==> src/rtl/pipeline_hazard_ctrl_if.sv <==
// Pipeline <-> hazard controller bundle: register ids, write enables,
// branch/memory handshake going in; stall/flush/forward controls,
// performance counters and the sticky memory error coming out.
interface pipeline_hazard_ctrl_if #(
  parameter int unsigned CNT_W = 16
);
  // Operand / destination register ids per stage
  logic [4:0]       Rs1D;
  logic [4:0]       Rs2D;
  logic [4:0]       Rs1E;
  logic [4:0]       Rs2E;
  logic [4:0]       RdE;
  logic [4:0]       RdM;
  logic [4:0]       RdW;

  // Pipeline status and data-memory handshake
  logic             RegWriteM;
  logic             RegWriteW;
  logic             ResultSrcE0;
  logic             PCSrcE;
  logic             MemReqM;
  logic             MemReadyM;

  // Controls returned to the pipeline
  logic             StallF;
  logic             StallD;
  logic             StallE;
  logic             StallM;
  logic             FlushD;
  logic             FlushE;
  logic             FlushW;
  logic [1:0]       ForwardAE;
  logic [1:0]       ForwardBE;

  // Observability
  logic [CNT_W-1:0] LoadStallCnt;
  logic [CNT_W-1:0] MemWaitCnt;
  logic             MemErr;

  // Pipeline side: supplies status, consumes controls
  modport master (
    output Rs1D, Rs2D, Rs1E, Rs2E, RdE, RdM, RdW,
    output RegWriteM, RegWriteW, ResultSrcE0, PCSrcE, MemReqM, MemReadyM,
    input  StallF, StallD, StallE, StallM, FlushD, FlushE, FlushW,
    input  ForwardAE, ForwardBE,
    input  LoadStallCnt, MemWaitCnt, MemErr
  );

  // Controller side
  modport slave (
    input  Rs1D, Rs2D, Rs1E, Rs2E, RdE, RdM, RdW,
    input  RegWriteM, RegWriteW, ResultSrcE0, PCSrcE, MemReqM, MemReadyM,
    output StallF, StallD, StallE, StallM, FlushD, FlushE, FlushW,
    output ForwardAE, ForwardBE,
    output LoadStallCnt, MemWaitCnt, MemErr
  );
endinterface

==> src/rtl/pipeline_hazard_ctrl.sv <==
// Hazard and sequencing controller for the 5-stage RV32 pipeline.
// Combinational forwarding, load-use and branch handling, plus a small
// FSM that freezes the whole pipeline while M-stage data memory is busy
// and forces a release (flagging MemErr) after MEM_TIMEOUT wait cycles.
module pipeline_hazard_ctrl #(
  parameter int unsigned MEM_TIMEOUT = 16,
  parameter int unsigned CNT_W       = 16
) (
  input logic                clk,
  input logic                rst_n,
  pipeline_hazard_ctrl_if.slave bus
);

  localparam int unsigned         WAIT_W  = $clog2(MEM_TIMEOUT + 1);
  localparam logic [WAIT_W-1:0]   TIMEOUT = WAIT_W'(MEM_TIMEOUT);

  typedef enum logic {
    RUN,
    MEM_WAIT
  } state_t;

  state_t            state;
  state_t            state_next;
  logic [WAIT_W-1:0] wait_cnt;
  logic [WAIT_W-1:0] wait_next;
  logic              mem_err;
  logic              err_next;
  logic [CNT_W-1:0]  load_stall_cnt;
  logic [CNT_W-1:0]  mem_wait_cnt;

  logic              mem_pending;
  logic              mem_stall;
  logic              lw_stall;
  logic              lw_win;

  // Operand source: M result beats W result; x0 is never forwarded
  function automatic logic [1:0] fwd_sel(
    input logic [4:0] rs,
    input logic       reg_write_m,
    input logic [4:0] rd_m,
    input logic       reg_write_w,
    input logic [4:0] rd_w
  );
    logic [1:0] sel;
    sel = 2'b00;
    if (reg_write_m && (rd_m != 5'd0) && (rd_m == rs)) begin
      sel = 2'b10;
    end else if (reg_write_w && (rd_w != 5'd0) && (rd_w == rs)) begin
      sel = 2'b01;
    end
    return sel;
  endfunction

  // Hazard conditions and which of them wins this cycle
  always_comb begin
    mem_pending = bus.MemReqM && !bus.MemReadyM;
    mem_stall   = mem_pending && (wait_cnt < TIMEOUT);
    lw_stall    = bus.ResultSrcE0 && (bus.RdE != 5'd0) &&
                  ((bus.Rs1D == bus.RdE) || (bus.Rs2D == bus.RdE));
    // A taken branch discards D, so a coincident load-use is not a stall
    lw_win      = lw_stall && !mem_stall && !bus.PCSrcE;
  end

  // Stall / flush / forward outputs, forced inactive while in reset
  always_comb begin
    bus.StallF    = 1'b0;
    bus.StallD    = 1'b0;
    bus.StallE    = 1'b0;
    bus.StallM    = 1'b0;
    bus.FlushD    = 1'b0;
    bus.FlushE    = 1'b0;
    bus.FlushW    = 1'b0;
    bus.ForwardAE = 2'b00;
    bus.ForwardBE = 2'b00;
    if (rst_n) begin
      bus.ForwardAE = fwd_sel(bus.Rs1E, bus.RegWriteM, bus.RdM,
                              bus.RegWriteW, bus.RdW);
      bus.ForwardBE = fwd_sel(bus.Rs2E, bus.RegWriteM, bus.RdM,
                              bus.RegWriteW, bus.RdW);
      if (mem_stall) begin
        // Whole pipe frozen; W gets a bubble so nothing retires twice
        bus.StallF = 1'b1;
        bus.StallD = 1'b1;
        bus.StallE = 1'b1;
        bus.StallM = 1'b1;
        bus.FlushW = 1'b1;
      end else if (bus.PCSrcE) begin
        bus.FlushD = 1'b1;
        bus.FlushE = 1'b1;
      end else if (lw_stall) begin
        bus.StallF = 1'b1;
        bus.StallD = 1'b1;
        bus.FlushE = 1'b1;
      end
    end
  end

  // Memory-wait FSM next state, wait counter and timeout detection
  always_comb begin
    state_next = state;
    wait_next  = wait_cnt;
    err_next   = mem_err;
    unique case (state)
      RUN: begin
        if (mem_stall) begin
          state_next = MEM_WAIT;
          wait_next  = WAIT_W'(1);
        end else begin
          wait_next  = '0;
        end
      end
      MEM_WAIT: begin
        if (!mem_pending) begin
          state_next = RUN;
          wait_next  = '0;
        end else if (wait_cnt < TIMEOUT) begin
          wait_next  = wait_cnt + 1'b1;
        end else begin
          // Timed out: mem_stall is already low, so the pipe moves on now
          state_next = RUN;
          wait_next  = '0;
          err_next   = 1'b1;
        end
      end
      default: begin
        state_next = RUN;
        wait_next  = '0;
      end
    endcase
  end

  // FSM state, wait counter and sticky error register
  always_ff @(posedge clk or negedge rst_n) begin
    if (!rst_n) begin
      state    <= RUN;
      wait_cnt <= '0;
      mem_err  <= 1'b0;
    end else begin
      state    <= state_next;
      wait_cnt <= wait_next;
      mem_err  <= err_next;
    end
  end

  // Saturating performance counters
  always_ff @(posedge clk or negedge rst_n) begin
    if (!rst_n) begin
      load_stall_cnt <= '0;
      mem_wait_cnt   <= '0;
    end else begin
      if (lw_win && (load_stall_cnt != '1)) begin
        load_stall_cnt <= load_stall_cnt + 1'b1;
      end
      if (mem_stall && (mem_wait_cnt != '1)) begin
        mem_wait_cnt <= mem_wait_cnt + 1'b1;
      end
    end
  end

  // Observability outputs
  always_comb begin
    bus.LoadStallCnt = load_stall_cnt;
    bus.MemWaitCnt   = mem_wait_cnt;
    bus.MemErr       = mem_err;
  end

endmodule

==> src/flat_wrapper.sv <==
// flat-port wrapper written by rule: the top's interface ports become plain ports
module pipeline_hazard_ctrl_flat 
#(
  parameter int unsigned MEM_TIMEOUT = 16,
  parameter int unsigned CNT_W       = 16
)
  (clk, rst_n, bus_Rs1D, bus_Rs2D, bus_Rs1E, bus_Rs2E, bus_RdE, bus_RdM, bus_RdW, bus_RegWriteM, bus_RegWriteW, bus_ResultSrcE0, bus_PCSrcE, bus_MemReqM, bus_MemReadyM, bus_StallF, bus_StallD, bus_StallE, bus_StallM, bus_FlushD, bus_FlushE, bus_FlushW, bus_ForwardAE, bus_ForwardBE, bus_LoadStallCnt, bus_MemWaitCnt, bus_MemErr);
  pipeline_hazard_ctrl_if #(.CNT_W(CNT_W)) bus_i ();
  input logic clk;
  input logic rst_n;
  input wire logic [$bits(bus_i.Rs1D)-1:0] bus_Rs1D;
  input wire logic [$bits(bus_i.Rs2D)-1:0] bus_Rs2D;
  input wire logic [$bits(bus_i.Rs1E)-1:0] bus_Rs1E;
  input wire logic [$bits(bus_i.Rs2E)-1:0] bus_Rs2E;
  input wire logic [$bits(bus_i.RdE)-1:0] bus_RdE;
  input wire logic [$bits(bus_i.RdM)-1:0] bus_RdM;
  input wire logic [$bits(bus_i.RdW)-1:0] bus_RdW;
  input wire logic [$bits(bus_i.RegWriteM)-1:0] bus_RegWriteM;
  input wire logic [$bits(bus_i.RegWriteW)-1:0] bus_RegWriteW;
  input wire logic [$bits(bus_i.ResultSrcE0)-1:0] bus_ResultSrcE0;
  input wire logic [$bits(bus_i.PCSrcE)-1:0] bus_PCSrcE;
  input wire logic [$bits(bus_i.MemReqM)-1:0] bus_MemReqM;
  input wire logic [$bits(bus_i.MemReadyM)-1:0] bus_MemReadyM;
  output wire logic [$bits(bus_i.StallF)-1:0] bus_StallF;
  output wire logic [$bits(bus_i.StallD)-1:0] bus_StallD;
  output wire logic [$bits(bus_i.StallE)-1:0] bus_StallE;
  output wire logic [$bits(bus_i.StallM)-1:0] bus_StallM;
  output wire logic [$bits(bus_i.FlushD)-1:0] bus_FlushD;
  output wire logic [$bits(bus_i.FlushE)-1:0] bus_FlushE;
  output wire logic [$bits(bus_i.FlushW)-1:0] bus_FlushW;
  output wire logic [$bits(bus_i.ForwardAE)-1:0] bus_ForwardAE;
  output wire logic [$bits(bus_i.ForwardBE)-1:0] bus_ForwardBE;
  output wire logic [$bits(bus_i.LoadStallCnt)-1:0] bus_LoadStallCnt;
  output wire logic [$bits(bus_i.MemWaitCnt)-1:0] bus_MemWaitCnt;
  output wire logic [$bits(bus_i.MemErr)-1:0] bus_MemErr;
  assign bus_i.Rs1D = bus_Rs1D;
  assign bus_i.Rs2D = bus_Rs2D;
  assign bus_i.Rs1E = bus_Rs1E;
  assign bus_i.Rs2E = bus_Rs2E;
  assign bus_i.RdE = bus_RdE;
  assign bus_i.RdM = bus_RdM;
  assign bus_i.RdW = bus_RdW;
  assign bus_i.RegWriteM = bus_RegWriteM;
  assign bus_i.RegWriteW = bus_RegWriteW;
  assign bus_i.ResultSrcE0 = bus_ResultSrcE0;
  assign bus_i.PCSrcE = bus_PCSrcE;
  assign bus_i.MemReqM = bus_MemReqM;
  assign bus_i.MemReadyM = bus_MemReadyM;
  assign bus_StallF = bus_i.StallF;
  assign bus_StallD = bus_i.StallD;
  assign bus_StallE = bus_i.StallE;
  assign bus_StallM = bus_i.StallM;
  assign bus_FlushD = bus_i.FlushD;
  assign bus_FlushE = bus_i.FlushE;
  assign bus_FlushW = bus_i.FlushW;
  assign bus_ForwardAE = bus_i.ForwardAE;
  assign bus_ForwardBE = bus_i.ForwardBE;
  assign bus_LoadStallCnt = bus_i.LoadStallCnt;
  assign bus_MemWaitCnt = bus_i.MemWaitCnt;
  assign bus_MemErr = bus_i.MemErr;
  pipeline_hazard_ctrl #(.MEM_TIMEOUT(MEM_TIMEOUT), .CNT_W(CNT_W)) u_core (.clk(clk), .rst_n(rst_n), .bus(bus_i));
endmodule
==> config.mk <==
export PLATFORM = asap7
export DESIGN_NAME = pipeline_hazard_ctrl_flat
export DESIGN_NICKNAME = d
export VERILOG_FILES = /design/src/rtl/pipeline_hazard_ctrl_if.sv /design/src/rtl/pipeline_hazard_ctrl.sv /design/src/flat_wrapper.sv
export SDC_FILE = /design/constraint.sdc
export NUM_CORES = 1
export LEC_CHECK = 0
export ABC_CLOCK_PERIOD_IN_PS = 1185
export BUFFER_PORTS_ARGS = -buffer_cell BUFx2_ASAP7_75t_R
export CAP_MARGIN = 20
export CELL_PAD_IN_SITES_DETAIL_PLACEMENT = 0
export CELL_PAD_IN_SITES_GLOBAL_PLACEMENT = 2
export CORE_MARGIN = 2
export CORE_UTILIZATION = 30
export CORNER = WC
export DETAILED_ROUTE_END_ITERATION = 6
export HOLD_SLACK_MARGIN = 5.0
export PLACE_DENSITY = 0.71
export SYNTH_ARGS = -nofsm -noshare
export SYNTH_HDL_FRONTEND = slang
export SYNTH_SLANG_ARGS = --single-unit
==> constraint.sdc <==
# times in ps, capacitances in fF
create_clock -name clk -period 1185 [get_ports clk]
set_input_delay 59.25 -clock clk [delete_from_list [all_inputs] [get_ports clk]]
set_output_delay 59.25 -clock clk [all_outputs]
set_load 1 [all_outputs]
# Yosys cells after proc, flatten, opt, wreduce, memory -nomap -nowiden
# Index checks and enable logic that the tools add are counted.
[op_classes]
reduce_logical = 22
bitwise = 2
mux = 25
n_lt_le_gt_ge = 1
addsub = 3
n_eq_ne = 8
[op_table]
columns = ["operator", "n"]
rows = [
  ["adder 16 x 1 -> 16 bit, second input constant", 2],
  ["!= test 16 bit, second input constant", 2],
  ["== test 5 bit", 6],
  ["2-to-1 mux 1 bit", 17],
  ["nonzero test 5 bit", 3],
  ["logical AND 1 bit", 14],
  ["2-to-1 mux 5 bit", 2],
  ["case mux 5 bit (2 select lines)", 1],
  ["2-to-1 mux 2 bit", 4],
  ["adder 5 x 1 -> 5 bit, second input constant", 1],
  ["< comparator 5 bit, second input constant", 1],
  ["zero test 1 bit", 3],
  ["AND reduction 3 bit", 1],
  ["inverter 1 bit", 2],
  ["case mux 1 bit (2 select lines)", 1],
  ["logical OR 1 bit", 1],
]
[word_totals]
wordCells = 66
ff_bits = 39

# Longest topological paths before layout
# Gate-level depths: netlist (run 1).
[logic_depth]
depth_word = 7
ltp_mapped = 7
depth_no_buf = 6

# Worst setup path after synthesis (run 1)
# No wires, ideal clock.
[synth_timing]
path_type = "reg2reg"
startpoint = "register u_core.load_stall_cnt[0] (netlist: u_core.bus.LoadStallCnt[0])"
endpoint = "register u_core.load_stall_cnt[1] (netlist: u_core.bus.LoadStallCnt[1])"
path_stages_with_launch = 7
setup_ps = 40.0
required_ps = 1145.0
arrival_ps = 474.6
path_slack_ps = 670.4
path_cell_list = "DFFASRHQNx1 OR5x1 OR5x1 OR5x1 BUFx6f AND3x2 XNOR2x1"
[synth_via]
elab_chain_len = 2
elab_cells_between_ends = 3
classes_between = "1 x add/sub; 1 x eq/ne; 1 x reduce/logical"
[synth_rtl]
columns = ["item", "line_no", "source"]
rows = [
  ["from (decl)", "pipeline_hazard_ctrl.sv:28", "logic [CNT_W-1:0] load_stall_cnt;"],
  ["from (signal assigned)", "pipeline_hazard_ctrl.sv:152", "load_stall_cnt <= load_stall_cnt + 1'b1;"],
  ["branches (longest 2 deep; another with adder 16 x 1 -> 16 bit)", "--", ""],
]
# Parallel ways; which one is timed is not known.
# A chain may end at the register's enable or synchronous reset.

# Worst setup path in the final report (run 1)
[layout_timing]
startpoint = "register u_core.load_stall_cnt[0] (netlist: u_core.bus.LoadStallCnt[0])"
endpoint = "register u_core.load_stall_cnt[8] (netlist: u_core.bus.LoadStallCnt[8])"
# The elaborated chain is that of the path after synthesis.

==> impl_table.tex, run 1 <==
\begin{tabular}{lr}
\hline
Metric & Value \\
\hline
\multicolumn{2}{l}{\textbf{Status}} \\
\quad Outcome & finished, final reports clean \\
\multicolumn{2}{l}{\textbf{Global route}} \\
\quad Total track usage & around 4.4\% \\
\quad Pin count of the biggest net entering global routing & 27 \\
\quad Total gr overflow & 0 \\
\quad Vias in the first global route & around 2500 \\
\quad Global-route wire length before repair & 1290 µm \\
\multicolumn{2}{l}{\textbf{Final layout}} \\
\quad Syn-to-layout area delta & 29.5\% \\
\quad Share of post-route cells with drive strength above 1 & 43.7\% \\
\quad Layout net count & a little over 400 \\
\quad Commonest cells after routing, fill and taps aside & BUFx2\_ASAP7\_75t\_R (90), XNOR2x2\_ASAP7\_75t\_R (45), INVx1\_ASAP7\_75t\_R (41) \\
\quad Number of inserted diodes & 0 \\
\quad Finished Cell Area & between 40 and 50 µm² \\
\quad Most common library cell in the layout ignoring fill and taps & BUFx2\_ASAP7\_75t\_R \\
\multicolumn{2}{l}{\textbf{Routing}} \\
\quad Number of remaining DRC errors & 0 \\
\quad Routed wire per std cell & 1.85 µm \\
\quad DRT Pass-1 Iters & 3 \\
\quad Number of violations reported at the end of detailed-routing iteration 0 & 67 \\
\quad Vias post-DR & between 2000 and 3000 \\
\quad Average vias per placed instance & slightly below 6 \\
\quad Antenna-violating nets left & 0 \\
\quad Total wire length & approximately 840 µm \\
\multicolumn{2}{l}{\textbf{Setup path}} \\
\quad Critical path depth & 5 \\
\quad Biggest fanout along the worst timing path & 14 \\
\quad Number of buffers and inverters on the critical path & 0 \\
\quad Launching element type of the critical path & flip-flop \\
\quad Reg2Reg Capture Point & u\_core.bus.LoadStallCnt[8] \\
\quad Cell with the most instances on the worst path & OR5x1\_ASAP7\_75t\_R \\
\quad Reg-to-reg setup timing slack & between 600 and 700 ps \\
\quad Element type at the critical path end & flip-flop \\
\quad Length in cells of the worst reg-to-reg path & 5 \\
\quad Worst path arrival time & about 620 ps \\
\quad Worst path required time & around 1200 ps \\
\quad Critical path's top delay family & simple AND/OR/NAND/NOR gates \\
\quad List of cells traversed by the critical path & OR5x1 > OR5x1 > OR5x1 > AND4x1 > XNOR2x2 \\
\quad Type of the worst setup path & reg -> reg \\
\quad FF-to-FF Start & u\_core.bus.LoadStallCnt[0] \\
\quad Worst path slowest cell & OR5x1\_ASAP7\_75t\_R \\
\quad Slowest cell delay on critical path & between 100 and 150 ps \\
\multicolumn{2}{l}{\textbf{Die}} \\
\quad I/O pin count & 87 \\
\quad Overall die height & 15.0 µm \\
\quad Die Outline Area & $\sim$220 µm² \\
\quad Horizontal die dimension & 15.0 µm \\
\quad Std-Cell Rows & 40 \\
\quad Effective utilization at floorplan & a little under a third \\
\quad Core outline area & $\sim$120 µm² \\
\multicolumn{2}{l}{\textbf{Synth}} \\
\quad Mean instance size in the synthesized netlist & between 0.1 and 0.15 µm² \\
\quad Register bit count reported by yosys & 39 \\
\quad Synthesis warning total & 1 \\
\quad Synth Instances & around 240 \\
\quad Synth Cell Area & roughly 36 µm² \\
\quad Count of distinct cell types in the synthesized netlist & 26 \\
\quad Share of synthesized area occupied by flip-flops and latches & between 40\% and 50\% \\
\multicolumn{2}{l}{\textbf{Placement}} \\
\quad Final estimated routing congestion in global placement & between 0.5 and 0.6 \\
\quad Number of I/O port buffers & 86 \\
\quad HPWL after detailed placement & roughly 690 µm \\
\quad Cell area reported after detailed placement & approximately 46 µm² \\
\multicolumn{2}{l}{\textbf{Power and ir drop}} \\
\quad Total power divided by cell area & between 2000 and 2500 nW/µm² \\
\quad Maximum ir drop on the vdd rail & approximately 0.00075 V \\
\quad Lkg Pwr & about 470 nW \\
\multicolumn{2}{l}{\textbf{Clock tree}} \\
\quad Clock sink count & 39 \\
\quad Post-CTS Resized & 0 \\
\quad CTS Buf Count & 5 \\
\quad Clock-pin slew of the registers on the worst-case setup and hold paths & approximately 36 ps \\
\quad H-tree depth & 2 \\
\quad TritonCTS clock tree & built \\
\quad Buffers inserted during post-CTS setup optimization & 0 \\
\quad Buffer type at the clock tree root & BUFx4\_ASAP7\_75t\_R \\
\quad Insertion delay to the later sink of the worst-skew pair & between 80 and 90 ps \\
\quad Cts-stage hold buffer count & 1 \\
\quad CTS Buffer Depth & 2 \\
\multicolumn{2}{l}{\textbf{Timing}} \\
\quad Maximum clock frequency & 1750 MHz \\
\quad Final number of max-transition violations & 0 \\
\quad Actual transition at the worst max-transition pin & between 150 and 200 ps \\
\quad Number of failing hold endpoints at the final stage & 0 \\
\quad Headroom to the max-slew limit & between 40\% and 50\% \\
\quad Clk\_skew & 6.68 ps \\
\quad Min Tclk post-route & 571 ps \\
\quad Setup repair after global routing missed its margin & false \\
\quad Final setup violating endpoints & 0 \\
\quad Post-Route Setup TNS & 0 ps \\
\quad Share of the clock period used by the worst path & approximately half \\
\quad Worst hold margin & 13.1 ps \\
\multicolumn{2}{l}{\textbf{Worst hold path}} \\
\quad Hold/Removal Path Class & in -> async \\
\multicolumn{2}{l}{\textbf{Flow run}} \\
\quad Maxcap violations & 0 \\
\hline
\end{tabular}
state kept, by name (all words and copies together) (netlist names):
register / cells
u_core.state: 1
u_core.bus.MemWaitCnt: 16
u_core.bus.MemErr: 1
u_core.wait_cnt: 5
u_core.bus.LoadStallCnt: 16
per-stage QoR:
step	instances	utilization, %	worst slack, ps	power, mW
floorplan	282	-	670	0.0703
detailed placement	442	39.0	620	0.0844
global placement	442	39.0	625	0.0843
finish	451	39.8	614	0.103
global route	451	39.8	598	0.108
CTS	451	39.8	613	0.104
where the power goes:
part | total [mW] | internal (mW) | switching (mW)
Clock | 0.0198 | 0.0100 | 0.00979
Combinational | 0.0399 | 0.0223 | 0.0172
Sequential | 0.0429 | 0.0348 | 0.00799
Total | 0.103 | 0.0671 | 0.0350
synth_stat cells:
master	number	area share, %
OA211x2_ASAP7_75t_R	2	0.64
NOR2x1_ASAP7_75t_R	6	1.5
AND4x2_ASAP7_75t_R	1	0.32
BUFx6f_ASAP7_75t_R	1	0.40
OR4x1_ASAP7_75t_R	12	3.4
XNOR2x2_ASAP7_75t_R	45	20
OR2x2_ASAP7_75t_R	2	0.48
INVx1_ASAP7_75t_R	41	5.0
BUFx2_ASAP7_75t_R	6	1.2
OA31x2_ASAP7_75t_R	1	0.60
OAI21x1_ASAP7_75t_R	7	2.3
OR5x1_ASAP7_75t_R	10	3.2
AND5x1_ASAP7_75t_R	4	1.3
OR3x1_ASAP7_75t_R	13	3.1
AND3x2_ASAP7_75t_R	1	0.28
TIEHIx1_ASAP7_75t_R	1	0.12
DFFASRHQNx1_ASAP7_75t_R	39	41
AND3x1_ASAP7_75t_R	14	3.4
AND2x2_ASAP7_75t_R	6	1.5
INVx2_ASAP7_75t_R	2	0.32
AOI21x1_ASAP7_75t_R	1	0.32
XNOR2x1_ASAP7_75t_R	9	4.4
XOR2x2_ASAP7_75t_R	1	0.44
OA21x2_ASAP7_75t_R	5	1.4
AND4x1_ASAP7_75t_R	8	2.3
NAND2x1_ASAP7_75t_R	6	1.5
how the worst max path moves through the flow:
stage / start / endpoint / slack, ps
after floorplan: u_core.bus.LoadStallCnt[0] / u_core.bus.LoadStallCnt[1] / 670
after global placement: u_core.bus.LoadStallCnt[0] / u_core.bus.LoadStallCnt[3] / 625
after detailed placement: u_core.bus.LoadStallCnt[1] / u_core.bus.LoadStallCnt[6] / 620
after CTS: u_core.bus.LoadStallCnt[1] / u_core.bus.LoadStallCnt[8] / 613
after global routing: u_core.bus.LoadStallCnt[1] / u_core.bus.LoadStallCnt[8] / 598
final: u_core.bus.LoadStallCnt[0] / u_core.bus.LoadStallCnt[8] / 614
logic make-up (layout without fill, tap and decap cells):
kind of cell / Yosys count / count (layout) / synth area share [%]
and+or+nand+nor: 83 / 83 / 22.1
AOI/OAI and AO/OA: 16 / 16 / 5.24
other: 1 / 39 / 0.121
xor gates and xnor gates: 55 / 55 / 24.7
buffers and inverters: 50 / 139 / 6.89
DFF: 39 / 39 / 40.9
worst register-to-register path, stage delays in order (launching register included):
cell and delay (ps):
DFFASRHQNx1_ASAP7_75t_R 120, OR5x1_ASAP7_75t_R 97, OR5x1_ASAP7_75t_R 95, OR5x1_ASAP7_75t_R 133, AND4x1_ASAP7_75t_R 53, XNOR2x2_ASAP7_75t_R 43
final cells by class:
type                    instances  area, µm²
fillers                       610       70.9
well taps                      80       2.33
clock buffers                   8      0.860
multi-input cells             154       18.9
tie cells                      39       1.71
inverters                      43       1.91
flip-flops and latches         39       14.8
repair buffers                 88       6.42
routing by layer:
| metal | track usage, % | vias to the layer above | wire, µm | share of wire, % |
|---|---|---|---|---|
| M1 | - | 1011 | - | - |
| M2 | 8.81 | 1436 | 312 | 37 |
| M3 | 8.55 | 150 | 390 | 47 |
| M4 | 2.35 | 49 | 81 | 9.7 |
| M5 | 2.14 | 0 | 51 | 6.1 |
| M6 | 0 | 0 | 0 | 0 |
| M7 | 0 | - | 0 | 0 |
Power figures use the tool's default switching activity.
==> run 2, diff against run 1 <==
--- a/config.mk
+++ b/config.mk
@@ -5,7 +5,7 @@
 export SDC_FILE = /design/constraint.sdc
 export NUM_CORES = 1
 export LEC_CHECK = 0
-export ABC_CLOCK_PERIOD_IN_PS = 1185
+export ABC_CLOCK_PERIOD_IN_PS = 490
 export BUFFER_PORTS_ARGS = -buffer_cell BUFx2_ASAP7_75t_R
 export CAP_MARGIN = 20
 export CELL_PAD_IN_SITES_DETAIL_PLACEMENT = 0
@@ -15,7 +15,7 @@
 export CORNER = WC
 export DETAILED_ROUTE_END_ITERATION = 6
 export HOLD_SLACK_MARGIN = 5.0
-export PLACE_DENSITY = 0.71
+export PLACE_DENSITY = 0.74
 export SYNTH_ARGS = -nofsm -noshare
 export SYNTH_HDL_FRONTEND = slang
 export SYNTH_SLANG_ARGS = --single-unit
==> constraint.sdc (replaced) <==
# times in ps, capacitances in fF
create_clock -name clk -period 490 [get_ports clk]
set_input_delay 24.5 -clock clk [delete_from_list [all_inputs] [get_ports clk]]
set_output_delay 24.5 -clock clk [all_outputs]
set_load 1 [all_outputs]
==> run 2 against run 1 <==
Compared with the run above:
- first-iteration DRC count shrank 10%
- power grew to 2.5 times the previous value
- non-clock buffer count grew 23
- cell area grew 3.8%
- largest cell class unchanged
- die area is the same
- global-route usage grew 0.24 points
- core utilization grew 1.5 points
- worst hold slack lost 6.3 ps
==> impl_table.tex, run 2 (synthesis results as in run 1) <==
\begin{tabular}{lr}
\hline
Metric & Value \\
\hline
\multicolumn{2}{l}{\textbf{Final layout}} \\
\quad Layout net count & 436 (was 413) \\
\quad Final core utilization & 41.3\% (was 39.8\%) \\
\quad Most common library cell in the layout ignoring fill and taps & BUFx2\_ASAP7\_75t\_R (unchanged) \\
\quad Number of inserted diodes & 0 (unchanged) \\
\quad Finished Cell Area & 48.6 µm² (was 46.9 µm²) \\
\quad Share of post-route cells with drive strength above 1 & 47.0\% (was 43.7\%) \\
\quad Commonest cells after routing, fill and taps aside & BUFx2\_ASAP7\_75t\_R (111), XNOR2x2\_ASAP7\_75t\_R (45), INVx1\_ASAP7\_75t\_R (41) (was BUFx2\_ASAP7\_75t\_R (90), XNOR2x2\_ASAP7\_75t\_R (45), INVx1\_ASAP7\_75t\_R (41)) \\
\quad Syn-to-layout area delta & 34.4\% (was 29.5\%) \\
\multicolumn{2}{l}{\textbf{Routing}} \\
\quad Routed M4 length & 103 µm (was 81 µm) \\
\quad Antenna-violating nets left & 0 (unchanged) \\
\quad Number of remaining DRC errors & 0 (unchanged) \\
\quad Length of routed wiring on M2 & 354 µm (was 312 µm) \\
\quad Routed wire per std cell & 1.81 µm (was 1.85 µm) \\
\quad Total wire length & 859 µm (was 836 µm) \\
\quad Total length of routed M3 wires & 366 µm (was 390 µm) \\
\quad Average vias per placed instance & 5.67 (was 5.87) \\
\quad Number of violations reported at the end of detailed-routing iteration 0 & 60 (was 67) \\
\quad Vias post-DR & 2687 (was 2646) \\
\quad DRT Pass-1 Iters & 3 (unchanged) \\
\multicolumn{2}{l}{\textbf{Setup path}} \\
\quad Worst path arrival time & 529 ps (was 622 ps) \\
\quad Length in cells of the worst reg-to-reg path & 6 (was 5) \\
\quad Biggest fanout along the worst timing path & 14 (unchanged) \\
\quad FF-to-FF Start & u\_core.bus.LoadStallCnt[4] (was u\_core.bus.LoadStallCnt[0]) \\
\quad Type of the worst setup path & reg -> reg (unchanged) \\
\quad List of cells traversed by the critical path & OR5x1 > OR5x1 > OR5x1 > BUFx6f > AND4x1 > XNOR2x2 (was OR5x1 > OR5x1 > OR5x1 > AND4x1 > XNOR2x2) \\
\quad Launching element type of the critical path & flip-flop (unchanged) \\
\quad Cell with the most instances on the worst path & OR5x1\_ASAP7\_75t\_R (unchanged) \\
\quad Slowest cell delay on critical path & 97 ps (was 133 ps) \\
\quad Reg2Reg Capture Point & u\_core.bus.LoadStallCnt[13] (was u\_core.bus.LoadStallCnt[8]) \\
\quad Reg-to-reg setup timing slack & 13 ps (was 614 ps) \\
\quad Worst path slowest cell & DFFASRHQNx1\_ASAP7\_75t\_R (was OR5x1\_ASAP7\_75t\_R) \\
\quad Element type at the critical path end & flip-flop (unchanged) \\
\quad Worst path required time & 543 ps (was 1237 ps) \\
\multicolumn{2}{l}{\textbf{Global route}} \\
\quad Total gr overflow & 0 (unchanged) \\
\quad Total track usage & 4.69\% (was 4.44\%) \\
\quad Pin count of the biggest net entering global routing & 34 (was 27) \\
\quad Vias in the first global route & 2643 (was 2512) \\
\quad Global-route wire length before repair & 1370 µm (was 1290 µm) \\
\multicolumn{2}{l}{\textbf{Timing}} \\
\quad Min Tclk post-route & 477 ps (was 571 ps) \\
\quad Final number of max-transition violations & 0 (unchanged) \\
\quad Final setup violating endpoints & 0 (unchanged) \\
\quad Post-Route Setup TNS & 0 ps (unchanged) \\
\quad Number of failing hold endpoints at the final stage & 0 (unchanged) \\
\quad Worst hold margin & 6.85 ps (was 13.1 ps) \\
\quad Setup repair after global routing missed its margin & false (unchanged) \\
\quad Setup WS post-layout & 13.4 ps (was 614 ps) \\
\quad Actual transition at the worst max-transition pin & 224 ps (was 181 ps) \\
\quad Maximum clock frequency & 2100 MHz (was 1750 MHz) \\
\quad Share of the clock period used by the worst path & 97.3\% (was 48.2\%) \\
\quad Headroom to the max-slew limit & 30.1\% (was 43.3\%) \\
\quad Clk\_skew & 5.67 ps (was 6.68 ps) \\
\multicolumn{2}{l}{\textbf{Clock tree}} \\
\quad Insertion delay to the later sink of the worst-skew pair & 83 ps (was 81 ps) \\
\quad Clock sink count & 39 (unchanged) \\
\quad CTS Buffer Depth & 2 (unchanged) \\
\quad Post-CTS Resized & 0 (unchanged) \\
\quad CTS Buf Count & 5 (unchanged) \\
\quad H-tree depth & 2 (unchanged) \\
\quad Buffer type at the clock tree root & BUFx4\_ASAP7\_75t\_R (unchanged) \\
\quad TritonCTS clock tree & built (unchanged) \\
\quad Clock-pin slew of the registers on the worst-case setup and hold paths & 33 ps (was 36 ps) \\
\multicolumn{2}{l}{\textbf{Power and ir drop}} \\
\quad Lkg Pwr & 503 nW (was 466 nW) \\
\quad Total power divided by cell area & 5350 nW/µm² (was 2190 nW/µm²) \\
\quad Maximum ir drop on the vdd rail & 0.00151 V (was 0.000748 V) \\
\multicolumn{2}{l}{\textbf{Die}} \\
\quad Effective utilization at floorplan & 30.7\% (unchanged) \\
\quad Core outline area & 118 µm² (unchanged) \\
\quad I/O pin count & 87 (unchanged) \\
\quad Std-Cell Rows & 40 (unchanged) \\
\quad Overall die height & 15.0 µm (unchanged) \\
\quad Horizontal die dimension & 15.0 µm (unchanged) \\
\quad Die Outline Area & 224 µm² (unchanged) \\
\multicolumn{2}{l}{\textbf{Worst hold path}} \\
\quad Hold/Removal Path Class & in -> async (unchanged) \\
\multicolumn{2}{l}{\textbf{Placement}} \\
\quad Number of I/O port buffers & 86 (unchanged) \\
\quad Final estimated routing congestion in global placement & 0.548 (was 0.531) \\
\quad Worst slack at placement & 13.6 ps (was 620 ps) \\
\quad Cell area reported after detailed placement & 47.3 µm² (was 45.9 µm²) \\
\quad HPWL after detailed placement & 722 µm (was 690 µm) \\
\multicolumn{2}{l}{\textbf{Flow run}} \\
\quad Maxcap violations & 0 (unchanged) \\
\multicolumn{2}{l}{\textbf{Status}} \\
\quad Outcome & finished, final reports clean (unchanged) \\
\hline
\end{tabular}
==> run 2: how the worst max path moves through the flow <==
stage	startpoint	endpoint	cells past startpoint
2_1_floorplan	u_core.bus.LoadStallCnt[0]	u_core.bus.LoadStallCnt[1]	6
3_3_place_gp	u_core.bus.LoadStallCnt[0]	u_core.bus.LoadStallCnt[3]	6
3_5_place_dp	u_core.bus.LoadStallCnt[4]	u_core.bus.LoadStallCnt[13]	6
4_1_cts	u_core.bus.LoadStallCnt[4]	u_core.bus.LoadStallCnt[13]	6
5_1_grt	u_core.bus.LoadStallCnt[4]	u_core.bus.LoadStallCnt[13]	6
6_report	u_core.bus.LoadStallCnt[4]	u_core.bus.LoadStallCnt[13]	6
==> run 2: repair_timing <==
action	in CTS	in global routing
hold buffers	5	0
setup buffers	0	1
setup endpoints to repair	0	1
hold endpoints to repair	7	0
==> run 2: per-layer routing <==
| metal | share of wire, % | track usage [%] | up-vias |
|---|---|---|---|
| M4 | 12 | 2.86 | 35 |
| M3 | 43 | 8.46 | 141 |
| M7 | 0 | 0 | - |
| M2 | 41 | 10.1 | 1449 |
| M5 | 4.1 | 1.72 | 0 |
| M6 | 0 | 0 | 0 |
| M1 | - | - | 1062 |
==> run 2: area by class of cell <==
class | count | area (µm²)
tie | 39 | 1.71
clock buffer | 7 | 0.787
inverter | 43 | 1.91
multi-input combinational | 154 | 18.9
tap | 80 | 2.33
clock inverter | 1 | 0.0875
timing repair buffer | 111 | 8.16
sequential | 39 | 14.8
fill | 639 | 69.2
==> run 2: power by group <==
| part | switching (mW) | internal, mW | total (mW) |
|---|---|---|---|
| clock network | 0.0245 | 0.0235 | 0.0480 |
| registers | 0.0120 | 0.0841 | 0.0961 |
| logic | 0.0525 | 0.0631 | 0.116 |
| total | 0.0890 | 0.171 | 0.260 |
==> run 2: metrics by stage <==
step                      std cells  total power [mW]
final                           474             0.260
after global routing            474             0.273
after CTS                       473             0.264
after detailed placement        460             0.215
after global placement          460             0.214
after floorplan                 282             0.169
==> run 2: worst max-delay path, delay by kind of cell, from the launching register on <==
| family | cells | cell delay [ps] |
|---|---|---|
| xor+xnor | 1 | 43 |
| buf+inv | 1 | 39 |
| flops | 1 | 97 |
| simple gates | 4 | 269 |
==> run 3, diff against run 2 <==
--- a/config.mk
+++ b/config.mk
@@ -5,7 +5,7 @@
 export SDC_FILE = /design/constraint.sdc
 export NUM_CORES = 1
 export LEC_CHECK = 0
-export ABC_CLOCK_PERIOD_IN_PS = 490
+export ABC_CLOCK_PERIOD_IN_PS = 510
 export BUFFER_PORTS_ARGS = -buffer_cell BUFx2_ASAP7_75t_R
 export CAP_MARGIN = 20
 export CELL_PAD_IN_SITES_DETAIL_PLACEMENT = 0
@@ -15,7 +15,7 @@
 export CORNER = WC
 export DETAILED_ROUTE_END_ITERATION = 6
 export HOLD_SLACK_MARGIN = 5.0
-export PLACE_DENSITY = 0.74
+export PLACE_DENSITY = 0.71
 export SYNTH_ARGS = -nofsm -noshare
 export SYNTH_HDL_FRONTEND = slang
 export SYNTH_SLANG_ARGS = --single-unit
==> constraint.sdc (replaced) <==
# times in ps, capacitances in fF
create_clock -name clk -period 510 [get_ports clk]
set_input_delay 25.5 -clock clk [delete_from_list [all_inputs] [get_ports clk]]
set_output_delay 25.5 -clock clk [all_outputs]
set_load 1 [all_outputs]
==> run 3 against run 2 <==
Compared with the run above:
- sequential cell count is the same
- register-to-register slack improved by 4 ps
- critical path depth shrank 1
==> impl_table.tex, run 3 (synthesis results as in run 1) <==
\begin{tabular}{lr}
\hline
Metric & Value \\
\hline
\multicolumn{2}{l}{\textbf{Routing}} \\
\quad Number of violations reported at the end of detailed-routing iteration 0 & 63 (was 60) \\
\quad Total length of routed M3 wires & 373 µm (was 366 µm) \\
\quad Average vias per placed instance & 5.68 (was 5.67) \\
\quad Antenna-violating nets left & 0 (unchanged) \\
\quad Length of routed wiring on M2 & 362 µm (was 354 µm) \\
\quad DRT Pass-1 Iters & 2 (was 3) \\
\quad Total wire length & 877 µm (was 859 µm) \\
\quad Number of remaining DRC errors & 0 (unchanged) \\
\quad Routed wire per std cell & 1.85 µm (was 1.81 µm) \\
\quad Vias post-DR & 2693 (was 2687) \\
\quad Routed M4 length & 100 µm (was 103 µm) \\
\multicolumn{2}{l}{\textbf{Placement}} \\
\quad HPWL after detailed placement & 728 µm (was 722 µm) \\
\quad Final estimated routing congestion in global placement & 0.523 (was 0.548) \\
\quad Number of placed instances with taps included & 460 (unchanged) \\
\quad Number of I/O port buffers & 86 (unchanged) \\
\multicolumn{2}{l}{\textbf{Timing}} \\
\quad Worst hold margin & 14.9 ps (was 6.85 ps) \\
\quad Final setup violating endpoints & 0 (unchanged) \\
\quad Actual transition at the worst max-transition pin & 176 ps (was 224 ps) \\
\quad Maximum clock frequency & 2030 MHz (was 2100 MHz) \\
\quad Share of the clock period used by the worst path & 96.6\% (was 97.3\%) \\
\quad Setup repair after global routing missed its margin & false (unchanged) \\
\quad Number of failing hold endpoints at the final stage & 0 (unchanged) \\
\quad Clk\_skew & 7.50 ps (was 5.67 ps) \\
\quad Headroom to the max-slew limit & 44.8\% (was 30.1\%) \\
\quad Final number of max-transition violations & 0 (unchanged) \\
\quad Post-Route Setup TNS & 0 ps (unchanged) \\
\quad Min Tclk post-route & 493 ps (was 477 ps) \\
\multicolumn{2}{l}{\textbf{Final layout}} \\
\quad Commonest cells after routing, fill and taps aside & BUFx2\_ASAP7\_75t\_R (111), XNOR2x2\_ASAP7\_75t\_R (45), INVx1\_ASAP7\_75t\_R (41) (unchanged) \\
\quad Filler cell count & 641 (was 639) \\
\quad Number of inserted diodes & 0 (unchanged) \\
\quad Share of post-route cells with drive strength above 1 & 47.2\% (was 47.0\%) \\
\quad Register area & 14.8 µm² (unchanged) \\
\quad Area used by multi-input combinational logic & 18.9 µm² (about the same) \\
\quad Non-filler instance count after layout & 474 (unchanged) \\
\quad Final core utilization & 41.2\% (was 41.3\%) \\
\quad Most common library cell in the layout ignoring fill and taps & BUFx2\_ASAP7\_75t\_R (unchanged) \\
\quad Syn-to-layout area delta & 34.3\% (was 34.4\%) \\
\quad Layout net count & 436 (unchanged) \\
\multicolumn{2}{l}{\textbf{Die}} \\
\quad Horizontal die dimension & 15.0 µm (unchanged) \\
\quad I/O pin count & 87 (unchanged) \\
\quad Die Outline Area & 224 µm² (unchanged) \\
\quad Overall die height & 15.0 µm (unchanged) \\
\quad Core outline area & 118 µm² (unchanged) \\
\quad Std-Cell Rows & 40 (unchanged) \\
\quad Effective utilization at floorplan & 30.7\% (unchanged) \\
\multicolumn{2}{l}{\textbf{Status}} \\
\quad Outcome & finished, final reports clean (unchanged) \\
\multicolumn{2}{l}{\textbf{Global route}} \\
\quad Total track usage & 4.72\% (was 4.69\%) \\
\quad Pin count of the biggest net entering global routing & 27 (was 34) \\
\quad Total gr overflow & 0 (unchanged) \\
\quad Vias in the first global route & 2683 (was 2643) \\
\quad Global-route wire length before repair & 1380 µm (was 1370 µm) \\
\multicolumn{2}{l}{\textbf{Clock tree}} \\
\quad Insertion delay to the later sink of the worst-skew pair & 83 ps (about the same) \\
\quad CTS Buf Count & 5 (unchanged) \\
\quad H-tree depth & 2 (unchanged) \\
\quad TritonCTS clock tree & built (unchanged) \\
\quad Clock sink count & 39 (unchanged) \\
\quad Buffers inserted during post-CTS setup optimization & 0 (unchanged) \\
\quad Clock-pin slew of the registers on the worst-case setup and hold paths & 41 ps (was 33 ps) \\
\quad Buffer type at the clock tree root & BUFx4\_ASAP7\_75t\_R (unchanged) \\
\quad CTS Buffer Depth & 2 (unchanged) \\
\multicolumn{2}{l}{\textbf{Setup path}} \\
\quad Biggest fanout along the worst timing path & 14 (unchanged) \\
\quad Type of the worst setup path & reg -> reg (unchanged) \\
\quad Worst path required time & 565 ps (was 543 ps) \\
\quad Worst path arrival time & 548 ps (was 529 ps) \\
\quad Element type at the critical path end & flip-flop (unchanged) \\
\quad Launching element type of the critical path & flip-flop (unchanged) \\
\multicolumn{2}{l}{\textbf{Power and ir drop}} \\
\quad Total power divided by cell area & 5150 nW/µm² (was 5350 nW/µm²) \\
\quad Lkg Pwr & 500 nW (was 503 nW) \\
\quad Maximum ir drop on the vdd rail & 0.00200 V (was 0.00151 V) \\
\multicolumn{2}{l}{\textbf{Worst hold path}} \\
\quad Hold/Removal Path Class & in -> async (unchanged) \\
\multicolumn{2}{l}{\textbf{Flow run}} \\
\quad Maxcap violations & 0 (unchanged) \\
\hline
\end{tabular}
[run 3: worst paths after layout]
check / from / endpoint / cells after the start / slack, ps
max: u_core.bus.LoadStallCnt[4] / u_core.bus.LoadStallCnt[6] / 5 / 17
min in group clk: bus_MemReqM / u_core.bus.MemErr / 5 / 20
min: rst_n / u_core.bus.MemWaitCnt[14] / 3 / 15
max in group asynchronous: rst_n / u_core.bus.LoadStallCnt[5] / 3 / 413
min reg2reg: u_core.bus.MemErr / u_core.bus.MemErr / 1 / 80
max reg2reg: u_core.bus.LoadStallCnt[4] / u_core.bus.LoadStallCnt[6] / 5 / 17
[run 3: metrics by stage]
step	power, mW	worst slack, ps	area (µm²)
floorplan	0.163	-3.44	37.8
global placement	0.206	12.1	47.2
detailed placement	0.206	7.66	47.2
CTS	0.254	3.25	48.6
global route	0.263	5.97	48.6
finish	0.250	17.2	48.6
[run 3: cell type report]
| type | count | area share [%] |
|---|---|---|
| multi-input cells | 154 | 38.8 |
| flip-flops and latches | 39 | 30.4 |
| repair buffers | 111 | 16.7 |
| well taps | 80 | 4.80 |
| inverters | 43 | 3.93 |
| tie cells | 39 | 3.51 |
| clock buffers | 6 | 1.47 |
| clock inverters | 2 | 0.360 |
[run 3: where the power goes]
part,switching [mW],internal (mW),leakage (nW)
Sequential,0.0115,0.0807,98.0
Clock,0.0256,0.0219,15.3
Combinational,0.0500,0.0601,387
Total,0.0871,0.163,500
[run 3: critical path, cell delays in order, from the launching register on]
cell and delay [ps]:
DFFASRHQNx1_ASAP7_75t_R 97, OR5x1_ASAP7_75t_R 80, OR5x1_ASAP7_75t_R 79, OR5x2_ASAP7_75t_R 122, AND4x1_ASAP7_75t_R 46, XNOR2x2_ASAP7_75t_R 43
[run 3: what timing repair did]
action | 4_1_cts | 5_1_grt
hold buffers | 6 | 0
resized for setup | 0 | 1
endpoints found under the hold margin | 15 | 0
endpoints found under the setup margin | 0 | 4
[run 3: metal layers]
metal	track usage, %	share of wire (%)	up-vias
M1	-	-	1060
M2	10.7	41	1421
M3	8.26	43	172
M4	2.60	11	40
M5	1.81	4.4	0
M6	0	0	0
M7	0	0	-
